==> config.mk <==
export PLATFORM = asap7
export DESIGN_NAME = uart_rx
export DESIGN_NICKNAME = d
export VERILOG_FILES = /design/src/rtl/uart_rx.sv
export SDC_FILE = /design/constraint.sdc
export NUM_CORES = 1
export LEC_CHECK = 0
export BUFFER_PORTS_ARGS = -buffer_cell BUFx4_ASAP7_75t_R
export CELL_PAD_IN_SITES_DETAIL_PLACEMENT = 0
export CELL_PAD_IN_SITES_GLOBAL_PLACEMENT = 1
export CORE_MARGIN = 1
export CORE_UTILIZATION = 49
export CORNER = BC
export DETAILED_ROUTE_END_ITERATION = 10
export HOLD_SLACK_MARGIN = 12.0
export PLACE_DENSITY_LB_ADDON = 0.1
export SLEW_MARGIN = 5
export SYNTH_ARGS = -nofsm -noshare
export SYNTH_HDL_FRONTEND = slang
export SYNTH_SLANG_ARGS = --single-unit
==> constraint.sdc <==
# times in ps, capacitances in fF
create_clock -name clk -period 370 [get_ports clk]
set_input_delay 18.5 -clock clk [delete_from_list [all_inputs] [get_ports clk]]
set_output_delay 18.5 -clock clk [all_outputs]
set_load 1 [all_outputs]
==> src/rtl/uart_rx.sv <==
// uart_rx: 8N1 serial receiver driven by a shared oversampling tick.
// The line is synchronised, the start bit is confirmed at mid-bit, and each
// data/stop bit is sampled at its centre. Completed frames are reported with
// a one-cycle valid (good stop) or frame_err (bad stop) pulse.
module uart_rx #(
  parameter int OVERSAMPLE = 16,
  parameter int DATA_BITS  = 8
) (
  input  logic                 clk,
  input  logic                 rst,
  input  logic                 tick,
  input  logic                 rx,
  output logic [DATA_BITS-1:0] data_out,
  output logic                 valid,
  output logic                 frame_err,
  output logic                 busy
);

  localparam int TW = $clog2(OVERSAMPLE);
  localparam int BW = (DATA_BITS > 1) ? $clog2(DATA_BITS) : 1;
  localparam logic [TW-1:0] TCNT_MID  = TW'(OVERSAMPLE / 2 - 1);
  localparam logic [TW-1:0] TCNT_LAST = TW'(OVERSAMPLE - 1);
  localparam logic [BW-1:0] BCNT_LAST = BW'(DATA_BITS - 1);

  typedef enum logic [2:0] {
    IDLE,
    START,
    DATA,
    STOP,
    WAIT_IDLE
  } state_t;

  state_t                 state_reg, state_next;
  logic [TW-1:0]          tcnt_reg, tcnt_next;
  logic [BW-1:0]          bcnt_reg, bcnt_next;
  logic [DATA_BITS-1:0]   shift_reg, shift_next;
  logic [DATA_BITS-1:0]   data_reg, data_next;
  logic                   valid_reg, valid_next;
  logic                   ferr_reg, ferr_next;

  // Two-flop synchroniser chain; stage gi takes its input from sync_in[gi].
  logic [1:0] sync_reg;
  logic [1:0] sync_in;
  logic       rx_s;

  assign sync_in = {sync_reg[0], rx};
  assign rx_s    = sync_reg[1];

  genvar gi;
  generate
    for (gi = 0; gi < 2; gi++) begin : g_sync
      // Synchroniser stage; resets to the idle (high) line level.
      always_ff @(posedge clk) begin
        if (rst) sync_reg[gi] <= 1'b1;
        else     sync_reg[gi] <= sync_in[gi];
      end
    end
  endgenerate

  // State, counters, shift register and output registers.
  always_ff @(posedge clk) begin
    if (rst) begin
      state_reg <= IDLE;
      tcnt_reg  <= '0;
      bcnt_reg  <= '0;
      shift_reg <= '0;
      data_reg  <= '0;
      valid_reg <= 1'b0;
      ferr_reg  <= 1'b0;
    end else begin
      state_reg <= state_next;
      tcnt_reg  <= tcnt_next;
      bcnt_reg  <= bcnt_next;
      shift_reg <= shift_next;
      data_reg  <= data_next;
      valid_reg <= valid_next;
      ferr_reg  <= ferr_next;
    end
  end

  // Next-state logic; everything holds on cycles without a tick.
  always_comb begin
    state_next = state_reg;
    tcnt_next  = tcnt_reg;
    bcnt_next  = bcnt_reg;
    shift_next = shift_reg;
    data_next  = data_reg;
    valid_next = 1'b0;
    ferr_next  = 1'b0;

    unique case (state_reg)
      IDLE: begin
        tcnt_next = '0;
        bcnt_next = '0;
        if (tick && !rx_s) state_next = START;
      end

      START: begin
        if (tick) begin
          if (tcnt_reg == TCNT_MID) begin
            // Mid start bit: a high line here was only a glitch.
            tcnt_next  = '0;
            state_next = rx_s ? IDLE : DATA;
          end else begin
            tcnt_next = tcnt_reg + 1'b1;
          end
        end
      end

      DATA: begin
        if (tick) begin
          if (tcnt_reg == TCNT_LAST) begin
            tcnt_next  = '0;
            // Right shift: the first (LSB) bit ends up in bit 0.
            shift_next = {rx_s, shift_reg[DATA_BITS-1:1]};
            if (bcnt_reg == BCNT_LAST) begin
              bcnt_next  = '0;
              state_next = STOP;
            end else begin
              bcnt_next = bcnt_reg + 1'b1;
            end
          end else begin
            tcnt_next = tcnt_reg + 1'b1;
          end
        end
      end

      STOP: begin
        if (tick) begin
          if (tcnt_reg == TCNT_LAST) begin
            tcnt_next = '0;
            data_next = shift_reg;
            if (rx_s) begin
              valid_next = 1'b1;
              state_next = IDLE;
            end else begin
              ferr_next  = 1'b1;
              state_next = WAIT_IDLE;
            end
          end else begin
            tcnt_next = tcnt_reg + 1'b1;
          end
        end
      end

      WAIT_IDLE: begin
        // Hold off until the line is released so a break is not a new start.
        if (tick && rx_s) state_next = IDLE;
      end

      default: state_next = IDLE;
    endcase
  end

  assign data_out  = data_reg;
  assign valid     = valid_reg;
  assign frame_err = ferr_reg;
  assign busy      = (state_reg != IDLE);

endmodule

### After elaboration in Yosys (flattened, before gate mapping)

Index checks and enable logic that the tools add are counted.

| cells by class | value |
|---|---|
| equality and inequality tests | 17 |
| mux-type cells | 23 |
| reduce and logical (&&, ||, !) cells | 14 |
| add/sub/neg operators | 2 |
| bitwise operators | 3 |

Operators with widths:

| cell | count |
|---|---|
| 3-bit 2-to-1 mux | 13 |
| 2-bit inequality test (second input constant) | 9 |
| 4-bit 2-to-1 mux | 4 |
| 3-bit case mux with 5 select lines | 1 |
| 4-bit case mux with 3 select lines | 1 |
| 3-bit AND reduction | 4 |
| 9-bit AND reduction | 1 |
| 3-bit by 2-bit == test with 1-bit output (second input constant) | 2 |
| 3-bit == test (second input constant) | 2 |
| 3-bit case mux with 2 select lines | 1 |
| 3-bit nonzero test | 2 |
| 4-bit by 1-bit adder with 4-bit output (second input constant) | 1 |
| 4-bit by 3-bit == test with 1-bit output (second input constant) | 1 |
| 4-bit == test (second input constant) | 1 |
| 4-bit OR reduction | 1 |
| 3-bit by 1-bit adder with 3-bit output (second input constant) | 1 |
| 3-bit by 1-bit == test with 1-bit output (second input constant) | 1 |
| 3-bit logical NOT | 1 |
| 1-bit inverter | 3 |
| 1-bit logical AND | 2 |
| 1-bit 2-to-1 mux | 2 |
| 2-bit 2-to-1 mux | 1 |
| 2-bit by 1-bit inequality test with 1-bit output (second input constant) | 1 |
| 2-bit nonzero test | 1 |
| other kinds (2) | 2 |

| storage, ports and cells | value |
|---|---|
| output and inout bits | 11 |
| input port bits | 4 |
| bits in registers | 30 |
| word-level logic and storage cells | 68 |

### Logic depth before layout (Yosys ltp)

Gate-level depths: netlist of run 1.

| logic depth | value |
|---|---|
| depth after elaboration | 5 |
| mapped depth | 7 |
| depth with buffers taken out | 5 |

### Worst setup path after synthesis of run 1

Ideal clock, no wire load.

| timing | value |
|---|---|
| path type | flip-flop to flip-flop |
| start | reg tcnt_reg[0] |
| end | reg data_reg[5], in the netlist data_out[5] |
| data arrival time | 167.4 ps |
| required time | 354.8 ps |
| cell stages (with the launch flop) | 7 |
| setup slack | 187.4 ps |
| setup time | 15.2 ps |
| clock period less this slack | 182.6 ps |
| buffers on the path | 2 |
| cells stage by stage | DFFHQNx1 > BUFx6f > OR4x2 > OR5x1 > BUFx3 > NAND2x1 > OA211x2 |

| between the ends | value |
|---|---|
| longest elaborated chain between the ends | 2 |

Ends and longest elaborated chain:

| item | RTL line | text |
|---|---|---|
| start: declaration | 34 | `logic [TW-1:0] tcnt_reg, tcnt_next;` |
| start signal: assignment | 72 | `tcnt_reg <= tcnt_next;` |
| 4-bit == test | 130 | `if (tcnt_reg == TCNT_LAST) begin` |
| 3-bit AND reduction (no source line) | - |  |
| end signal: assignment | 75 | `data_reg <= data_next;` |
| end: declaration | 37 | `logic [DATA_BITS-1:0] data_reg, data_next;` |

Every way passes these cells.
A chain may end at the register's enable or synchronous reset.

### Worst setup path in the final report of run 1

Ends and elaborated chain as after synthesis.

==> qor.txt, run 1 <==
Hold slack: 14.5 ps
Mapped Avg Cell Area: 0.128 um2
Port bufs: 14
Design Area, Final: 23.3 um2
Place WS: 166 ps
Via Count: 1,382
Total congestion overflow: 0
DR top layer: M5
GPL Wtd Cong: 0.467
HP Class: input pin to register
Post-DP Area: 22.1 um2
Synth Cell Area: 20.1 um2
VDD IR max: 3.98 mV
Hold path cells: 4
Setup violators final: 0
Total track usage: 0.0635
CTS sink cnt: 30
Outcome: finished, final reports clean
Die H: 8.40 um
Yosys Warn Count: 1
PnR worst setup slack: 168 ps
Period minus WS final: 202 ps
FP Rows: 23
Die area: 70.6 um2
Crit Path Class: register to register
Sequential share of the synthesized area: 0.436
Final period util: 0.547
Core ar.: 39.6 um2
Setup TNS: 0 ps
H-tree levels: 2
Detail Route Antenna Nets: 0
Highest Clock Rate: 4.94 GHz
Startpoint Class: register
Drt wl/cell: 1.50 um
CTS buffer count: 5
Flop and latch count out of synthesis: 30
Initial DRC count: 22
WL M2: 141 um
CTS Buffer Depth: 2
Worst-path clk slew: 22 ps
I/O Pins: 15
M4 routed WL: 29 um
Routed vias/inst: 6.25
Mapped Nets: 161
Async SR Flop Fraction: 0
Slew HR: 0.684
Worst Skew: 2.66 ps
Largest net degree at the start of global routing: 25
CP required: 400 ps
Slew Viols, Final: 0
Worst Reg-to-Reg Cells: 4
Crit end category: register
Max Cap Viol: 0
Crit Path Max Fanout: 9
Initial DRT Pass Iterations: 2
Nets: 178
Ant. Diodes: 0
Final hold violations: 0
RSZ-0062 raised after global routing: no
Drc violations: 0
# Post-CTS Setup Buffers: 0
Detail Placement HPWL: 234 um
Yosys top cell area share: 0.436
Final Util: 0.588
Most used DFF post-synth: DFFHQNx1
Clock latency at the later pin of the worst-skew pair: 37 ps
Vias in the first global route: 1,270
Post-synthesis cell type count: 25
CTS tree: built
Initial Util: 0.507
Leak: 15.0 nW
Die W: 8.40 um
Pwr Density: 13,900 nW/um2
Root Buffer: BUFx2
M3 routed WL: 152 um
First-pass GRT wire length: 557 um
Worst Path Arrival: 233 ps
Synthesized instance count: 157
WL final: 332 um
Fraction of layout cells with a size suffix above 1: 0.331
Synth top area cells: DFFHQNx1 (44%), OA211x2 (11%), NAND2x1 (10%)
Worst-margin pin slew: 101 ps
Synth area leader: DFFHQNx1
Area Growth Syn to Fin: 16.0%
-- per-layer routing --
metal | global-route usage | vias to the layer above
M7 | 0 | -
M6 | 0 | 0
M5 | 0.0233 | 0
M4 | 0.0276 | 15
M3 | 0.111 | 69
M2 | 0.152 | 732
M1 | - | 566
-- worst max-delay path: stages (launching register included) --
cell and delay (ps):
DFFHQNx1 56, OR4x2 44, OR5x1 58, NAND2x1 14, OA211x2 21
-- per-stage QoR --
step	instances	total power, mW
final	221	0.324
after CTS	221	0.326
after floorplan	157	0.216
after detailed placement	209	0.227
after global placement	209	0.227
after global routing	221	0.333
-- layout by cell type (no fill, tap or decap), types with 3 or more instances in the layout --
cell	count
INVx1	26
NAND2x1	23
AO21x1	5
AND4x1	3
OA21x2	7
OR3x1	5
NOR2x1	5
BUFx4	14
BUFx2	9
AND3x1	9
AND2x2	3
OA211x2	19
DFFHQNx1	30
-- repair_timing --
item / in CTS / in global routing
resized for setup: 0 / 0
hold buffers: 4 / 0
hold endpoints to repair: 7 / 0
endpoints found under the setup margin: 0 / 0
-- Yosys cell counts, drive strengths merged, types with 2 or more instances --
cell type  number
DFFHQN         30
INV            26
NAND2          23
OA211          19
AND3            9
BUF             8
OA21            7
NOR2            6
AO21            5
OR3             5
AND2            3
AND4            3
AOI211          2
AOI21           2
OR4             2
OR5             2
-- report_power, final --
group	internal (mW)	switching, mW
clock network	0.0559	0.0453
registers	0.130	0.00894
logic	0.0389	0.0454
total	0.225	0.0996
-- final cells by class --
cell class / count / area [um2]
Fill cell: 207 / 16.3
Multi-Input combinational cell: 93 / 9.43
Sequential cell: 30 / 8.75
Timing Repair Buffer: 18 / 1.72
Tap cell: 46 / 1.34
Inverter: 26 / 1.14
Clock buffer: 7 / 0.831
Clock inverter: 1 / 0.0729
-- kinds of logic (layout without fill, tap and decap cells) --
logic type      after synthesis  after routing  synth area share
simple gates                 55             55             0.251
compound gates               38             38             0.219
buf+inv                      34             52            0.0944
flops                        30             30             0.436
-- worst paths after layout --
check	from	endpoint	slack [ps]
worst max-delay path	tcnt_reg[0]	data_out[5]	168
worst min-delay path	rst	valid	14
worst max register to register	tcnt_reg[0]	data_out[5]	168
worst min register to register	sync_in[1]	rx_s	32
Note: power is estimated with default switching activity, not from simulation.
==> inputs of run 2 (changes only) <==
--- a/config.mk
+++ b/config.mk
@@ -5,11 +5,12 @@
 export SDC_FILE = /design/constraint.sdc
 export NUM_CORES = 1
 export LEC_CHECK = 0
+export ABC_AREA = 1
 export BUFFER_PORTS_ARGS = -buffer_cell BUFx4_ASAP7_75t_R
 export CELL_PAD_IN_SITES_DETAIL_PLACEMENT = 0
 export CELL_PAD_IN_SITES_GLOBAL_PLACEMENT = 1
 export CORE_MARGIN = 1
-export CORE_UTILIZATION = 49
+export CORE_UTILIZATION = 43
 export CORNER = BC
 export DETAILED_ROUTE_END_ITERATION = 10
 export HOLD_SLACK_MARGIN = 12.0
==> constraint.sdc (replaced) <==
# times in ps, capacitances in fF
create_clock -name clk -period 180 [get_ports clk]
set_input_delay 9 -clock clk [delete_from_list [all_inputs] [get_ports clk]]
set_output_delay 9 -clock clk [all_outputs]
set_load 1 [all_outputs]
==> run 2 against run 1 <==
Utilization shrank 6.0 points; via count up 11%; cell count up 22%; sequential share of layout area down 6.6 points; die area rose by 26%; synthesized cell count rose by 16%; largest cell class unchanged; clock skew is 0.12 ps higher; critical endpoint is now state_reg[2].
==> qor.txt, run 2 <==
Clock latency at the later pin of the worst-skew pair: 36 ps (about the same)
Nets: 219 (+23%)
Final period util: 0.959 (+0.412)
GRT M2 Usage: 0.134 (-0.0173)
Grt M4 use: 0.0233 (-0.00432)
FP Rows: 27 (+17%)
Vias in the first global route: 1,461 (+15%)
Die area: 88.8 um2 (+26%)
Fraction of layout cells with a size suffix above 1: 0.265 (-0.0663)
CTS buffer count: 5 (unchanged)
WL M2: 163 um (+16%)
Hold path startpoint: rx
Core ar.: 53.5 um2 (+35%)
Setup TNS: 0 ps (unchanged)
Startpoint Class: register
CTS tree: built
Post-synthesis cell type count: 27 (+8.0%)
Slew HR: 0.682 (-0.00229)
Detail Route Antenna Nets: 0 (unchanged)
Crit end category: register
# Post-CTS Setup Buffers: 0 (unchanged)
Drt wl/cell: 1.39 um (-7.7%)
Synthesized instance count: 182 (+16%)
HP Class: input pin to register
GPL Wtd Cong: 0.525 (+12%)
I/O Pins: 15 (unchanged)
Port bufs: 14 (unchanged)
Worst Reg-to-Reg Cells: 8 (+4)
Max Cap Viol: 0 (unchanged)
Setup violators final: 0 (unchanged)
Total track usage: 0.0567 (-0.00687)
Mapped Avg Cell Area: 0.130 um2 (+1.8%)
Flop and latch count out of synthesis: 30 (unchanged)
First-pass GRT wire length: 645 um (+16%)
Pwr Density: 20,200 nW/um2 (+45%)
Synth top area cells: DFFHQNx1 (37%), AOI21x1 (8.9%), NOR2x1 (8.5%)
Synth area leader: DFFHQNx1
Synth top cells by count: INVx1 (31), DFFHQNx1 (30), NOR2x1 (23)
Initial DRT Pass Iterations: 3 (+1)
Worst Skew: 2.77 ps (+0.119 ps)
Period minus WS final: 173 ps (-29.8 ps)
Synth Cell Area: 23.7 um2 (+18%)
FF-to-FF setup slack: 7 ps (-160 ps)
Mapped Nets: 186 (+16%)
CTS sink cnt: 30 (unchanged)
Outcome: finished, final reports clean
Worst-path clk slew: 20 ps (-2 ps)
Total congestion overflow: 0 (unchanged)
Root Buffer: BUFx2
Largest net degree at the start of global routing: 18 (-28%)
M4 routed WL: 21 um (-28%)
Ant. Diodes: 0 (unchanged)
Via Count: 1,536 (+11%)
Fin cells: 269 (+22%)
Yosys Warn Count: 1 (unchanged)
WL final: 373 um (+12%)
Area Growth Syn to Fin: 19.5%
Routed vias/inst: 5.71 (-8.7%)
CP required: 206 ps (-194 ps)
Most common cell after layout, fill and taps aside: INVx1
Cell count after placement: 259 (+24%)
Async SR Flop Fraction: 0 (unchanged)
Most used DFF post-synth: DFFHQNx1
H-tree levels: 2 (unchanged)
Crit Path Max Fanout: 4 (-5)
Initial DRC count: 30 (+36%)
Die W: 9.42 um (+12%)
GRT M3 Usage: 0.102 (-0.00891)
Worst-margin pin slew: 102 ps (+0.732 ps)
R2R Path Start: state_reg[0]
Most used routing layer: M2
Hold Crit Endpoint: sync_in[1]
RSZ-0062 raised after global routing: no
VDD IR max: 4.74 mV (+19%)
Drc violations: 0 (unchanged)
Hold path cells: 4 (unchanged)
Highest Clock Rate: 5.79 GHz (+17%)
Most frequent cells in the layout: INVx1 (31), DFFHQNx1 (29), NOR2x1 (23)
M3 routed WL: 179 um (+18%)
Detail Placement HPWL: 290 um (+24%)
Die H: 9.42 um (+12%)
CTS Buffer Depth: 2 (unchanged)
Slew Viols, Final: 0 (unchanged)
Sequential share of the synthesized area: 0.369 (-0.0665)
Leak: 17.2 nW (+15%)
Count leader, synth: INVx1
Worst Path Arrival: 199 ps (-34 ps)
Crit Path Class: register to register
Final hold violations: 0 (unchanged)
Yosys top cell area share: 0.369 (-0.0665)
Worst r2r dst: state_reg[2]
Initial Util: 0.443 (-0.0649)
## run 2: cell count changes after synthesis, sizes merged, moves of 3 or more
cell	before	now
OR3	5	0
AOI211	2	9
INV	26	36
NAND2	23	14
OAI21	1	13
OA21	7	2
AND4	3	0
AOI21	2	18
NAND3	0	7
NOR2	6	24
OA211	19	1
## run 2: cell type report
type	instances	area (um2)
Multi-Input combinational cell	108	12.3
Fill cell	295	25.2
Tap cell	54	1.57
Inverter	36	1.68
Sequential cell	30	8.76
Timing Repair Buffer	34	3.19
Clock buffer	7	0.831
## run 2: critical path, stage by stage (launching register included)
cell and delay (ps):
DFFHQNx1 52, BUFx3 22, NAND2x1 17, INVx1 11, AOI21x1 11, NOR2x1 10, NOR2x1 19, NAND3x1 10
AOI21x1 10
## run 2: what timing repair did
item | in CTS | in global routing
setup endpoints to repair | 0 | 7
hold buffers | 3 | 0
endpoints found under the hold margin | 14 | 0
resized for setup | 0 | 1
## run 2: logic make-up (layout without fill, tap and decap cells)
logic type / Yosys count / in the layout / synth area share
and+or+nand+nor: 59 / 59 / 0.262
DFF: 30 / 30 / 0.369
AOI/OAI and AO/OA: 49 / 49 / 0.257
buffers and inverters: 44 / 77 / 0.113
## run 2: how the worst max path moves through the flow
stage                      start      endpoint  slack [ps]  depth (start not counted)
floorplan            tcnt_reg[1]  shift_reg[5]           2                          7
global placement    state_reg[1]   data_out[3]          10                          6
detailed placement  state_reg[1]  state_reg[1]           8                          7
CTS                 state_reg[1]   data_out[3]           4                          6
global route        state_reg[0]  state_reg[0]           1                          8
finish              state_reg[0]  state_reg[2]           7                          8
## run 2: per-layer routing
layer,part of all wire,up-vias
M2,0.44,823
M5,0.021,0
M1,-,645
M4,0.056,13
M7,0,-
M3,0.48,55
M6,0,0
## run 2: where the power goes
group          total, mW  switching, mW  leakage, nW  internal (mW)
Clock              0.197         0.0854        0.674          0.112
Sequential         0.262        0.00635         4.94          0.256
Combinational      0.111         0.0670         11.6         0.0443
## run 2: stage by stage
stage	util	area, um2	hold slack (ps)	power (mW)	setup slack [ps]
2_1_floorplan	-	23.7	13.6	0.356	2.44
3_3_place_gp	0.509	27.3	30.7	0.382	9.87
3_5_place_dp	0.509	27.3	30.9	0.383	8.05
4_1_cts	0.529	28.3	13.2	0.575	4.17
5_1_grt	0.529	28.3	13.0	0.587	0.981
6_report	0.529	28.3	14.3	0.571	7.37
==> inputs of run 3 (changes only) <==
--- a/config.mk
+++ b/config.mk
@@ -10,7 +10,7 @@
 export CELL_PAD_IN_SITES_DETAIL_PLACEMENT = 0
 export CELL_PAD_IN_SITES_GLOBAL_PLACEMENT = 1
 export CORE_MARGIN = 1
-export CORE_UTILIZATION = 43
+export CORE_UTILIZATION = 35
 export CORNER = BC
 export DETAILED_ROUTE_END_ITERATION = 10
 export HOLD_SLACK_MARGIN = 12.0
@@ -19,3 +19,4 @@
 export SYNTH_ARGS = -nofsm -noshare
 export SYNTH_HDL_FRONTEND = slang
 export SYNTH_SLANG_ARGS = --single-unit
+export TNS_END_PERCENT = 30
==> run 3 against run 2 <==
Die area rose by 18%; via count fell by 1.0%; final area rose by 2.9%; maximum frequency rose by 0.35%; cell count rose by 3.7%; first-iteration DRC count fell by 40%.
==> qor.txt, run 3 (synthesis results as in run 2) <==
Outcome: finished, final reports clean
Slowest Stage Delay on Critical Path: 47 ps (-5 ps)
Initial DRC count: 18 (-40%)
Total congestion overflow: 0 (unchanged)
Fin cells: 279 (+3.7%)
Stages on worst setup path: 9 (+1)
Detail Route Antenna Nets: 0 (unchanged)
Worst r2r dst: state_reg[0]
Startpoint Class: register
Core ar.: 66.0 um2 (+23%)
Vias in the first global route: 1,486 (+1.7%)
Total track usage: 0.0528 (-0.00390)
Fill cells: 351 (+19%)
CTS tree: built
Most frequent cells in the layout: INVx1 (31), DFFHQNx1 (28), NOR2x1 (23)
Worst Reg-to-Reg Cells: 9 (+1)
Pwr Density: 21,400 nW/um2 (+6.2%)
Setup violators final: 0 (unchanged)
RSZ-0062 raised after global routing: no
CTS sink cnt: 30 (unchanged)
Crit path max-delay family: buffers and inverters
Die W: 10.2 um (+8.5%)
Worst-margin pin slew: 59.5 ps (-42.4 ps)
First-pass GRT wire length: 682 um (+5.7%)
Max Cap Viol: 0 (unchanged)
Root Buffer: BUFx2
Worst path slowest cell: DFFHQNx1
Clock latency at the later pin of the worst-skew pair: 37 ps (about the same)
Fraction of layout cells with a size suffix above 1: 0.283 (+0.0180)
I/O Pins: 15 (unchanged)
FF-to-FF setup slack: 8 ps (about the same)
Worst Skew: 2.81 ps (+0.0328 ps)
Area Growth Syn to Fin: 23.0%
Cell count after placement: 262 (+1.2%)
Initial Util: 0.359 (-0.0838)
Slew HR: 0.814 (+0.133)
HP Class: input pin to register
CP required: 206 ps (about the same)
Via Count: 1,520 (-1.0%)
FP Rows: 30 (+11%)
Crit Path Max Fanout: 7 (+3)
Drt wl/cell: 1.46 um (+5.2%)
Worst Path Arrival: 198 ps (about the same)
Setup TNS: 0 ps (unchanged)
Drc violations: 0 (unchanged)
Worst-path clk slew: 23 ps (+3 ps)
Most common cell after layout, fill and taps aside: INVx1
WL final: 407 um (+9.1%)
CP Cell Sequence: BUFx6f > INVx2 > NOR2x1 > INVx1 > AOI21x1 > NOR2x1 > BUFx3 > NAND3x1 > AOI21x1
Ant. Diodes: 0 (unchanged)
Buffers and inverters on the worst path: 4 (+2)
CTS Buffer Depth: 2 (unchanged)
Initial DRT Pass Iterations: 2 (-1)
Nets: 222 (+1.4%)
Highest Clock Rate: 5.81 GHz (+0.35%)
H-tree levels: 2 (unchanged)
Largest net degree at the start of global routing: 14 (-4)
VDD IR max: 4.76 mV (+0.37%)
Detail Placement HPWL: 304 um (+4.9%)
Routed vias/inst: 5.45 (-4.6%)
Period minus WS final: 172 ps (-0.608 ps)
R2R Path Start: state_reg[2]
GPL Wtd Cong: 0.507 (-3.4%)
Slew Viols, Final: 0 (unchanged)
Port bufs: 14 (unchanged)
Crit end category: register
Die H: 10.2 um (+8.5%)
Crit Path Class: register to register
Die area: 105 um2 (+18%)
Final period util: 0.956 (-0.00338)
Worst setup path startpoint: state_reg[2]
Critical path endpoint: state_reg[0]
Leak: 18.0 nW (+4.8%)
CTS buffer count: 5 (unchanged)
Final hold violations: 0 (unchanged)
## run 3: what timing repair did
item                                    in CTS  in global routing
hold buffers                                 7                  0
endpoints found under the setup margin       0                  7
setup buffers                                0                  2
endpoints found under the hold margin       17                  0
gates resized for setup                      0                  2
## run 3: how the worst min path moves through the flow
stage | endpoint | cells after the start | start
floorplan | sync_in[1] | 1 | rx
global placement | sync_in[1] | 2 | rx
detailed placement | sync_in[1] | 2 | rx
CTS | bcnt_reg[1] | 5 | rst
global route | data_out[0] | 5 | rst
finish | bcnt_reg[1] | 5 | rst
## run 3: through the flow
stage	hold slack [ps]	power, mW	instance area, um2	setup slack [ps]	utilization
after floorplan	13.6	0.356	23.7	2.44	-
after global placement	30.9	0.375	27.3	10.7	0.413
after detailed placement	31.0	0.376	27.3	9.82	0.413
after CTS	16.3	0.628	28.9	4.47	0.438
after global routing	15.7	0.642	29.1	0.0220	0.441
final	17.0	0.625	29.1	7.98	0.441
## run 3: final cells by class
cell class | count | area, um2 | area share
multi-input cells | 108 | 12.3 | 0.421
flip-flops and latches | 30 | 8.78 | 0.301
repair buffers | 37 | 3.51 | 0.121
well taps | 60 | 1.75 | 0.0600
inverters | 36 | 1.68 | 0.0575
clock buffers | 8 | 1.15 | 0.0395
## run 3: per-layer routing
layer  vias to the layer above  global-route usage  wire length, um
M7                           -                   0                0
M5                           0              0.0146               10
M2                         799               0.125              180
M1                         652                   -                -
M6                           0                   0                0
M4                          14              0.0228               30
M3                          55              0.0955              187
## run 3: report_power, final
part	internal, mW	total [mW]	switching [mW]
Sequential	0.256	0.262	0.00645
Combinational	0.0395	0.107	0.0676
Clock	0.161	0.255	0.0936
## run 3: worst min-delay path, stage by stage
cell and delay (ps):
BUFx2 10, BUFx2 11, BUFx4 19, AOI21x1 6, OA21x2 11
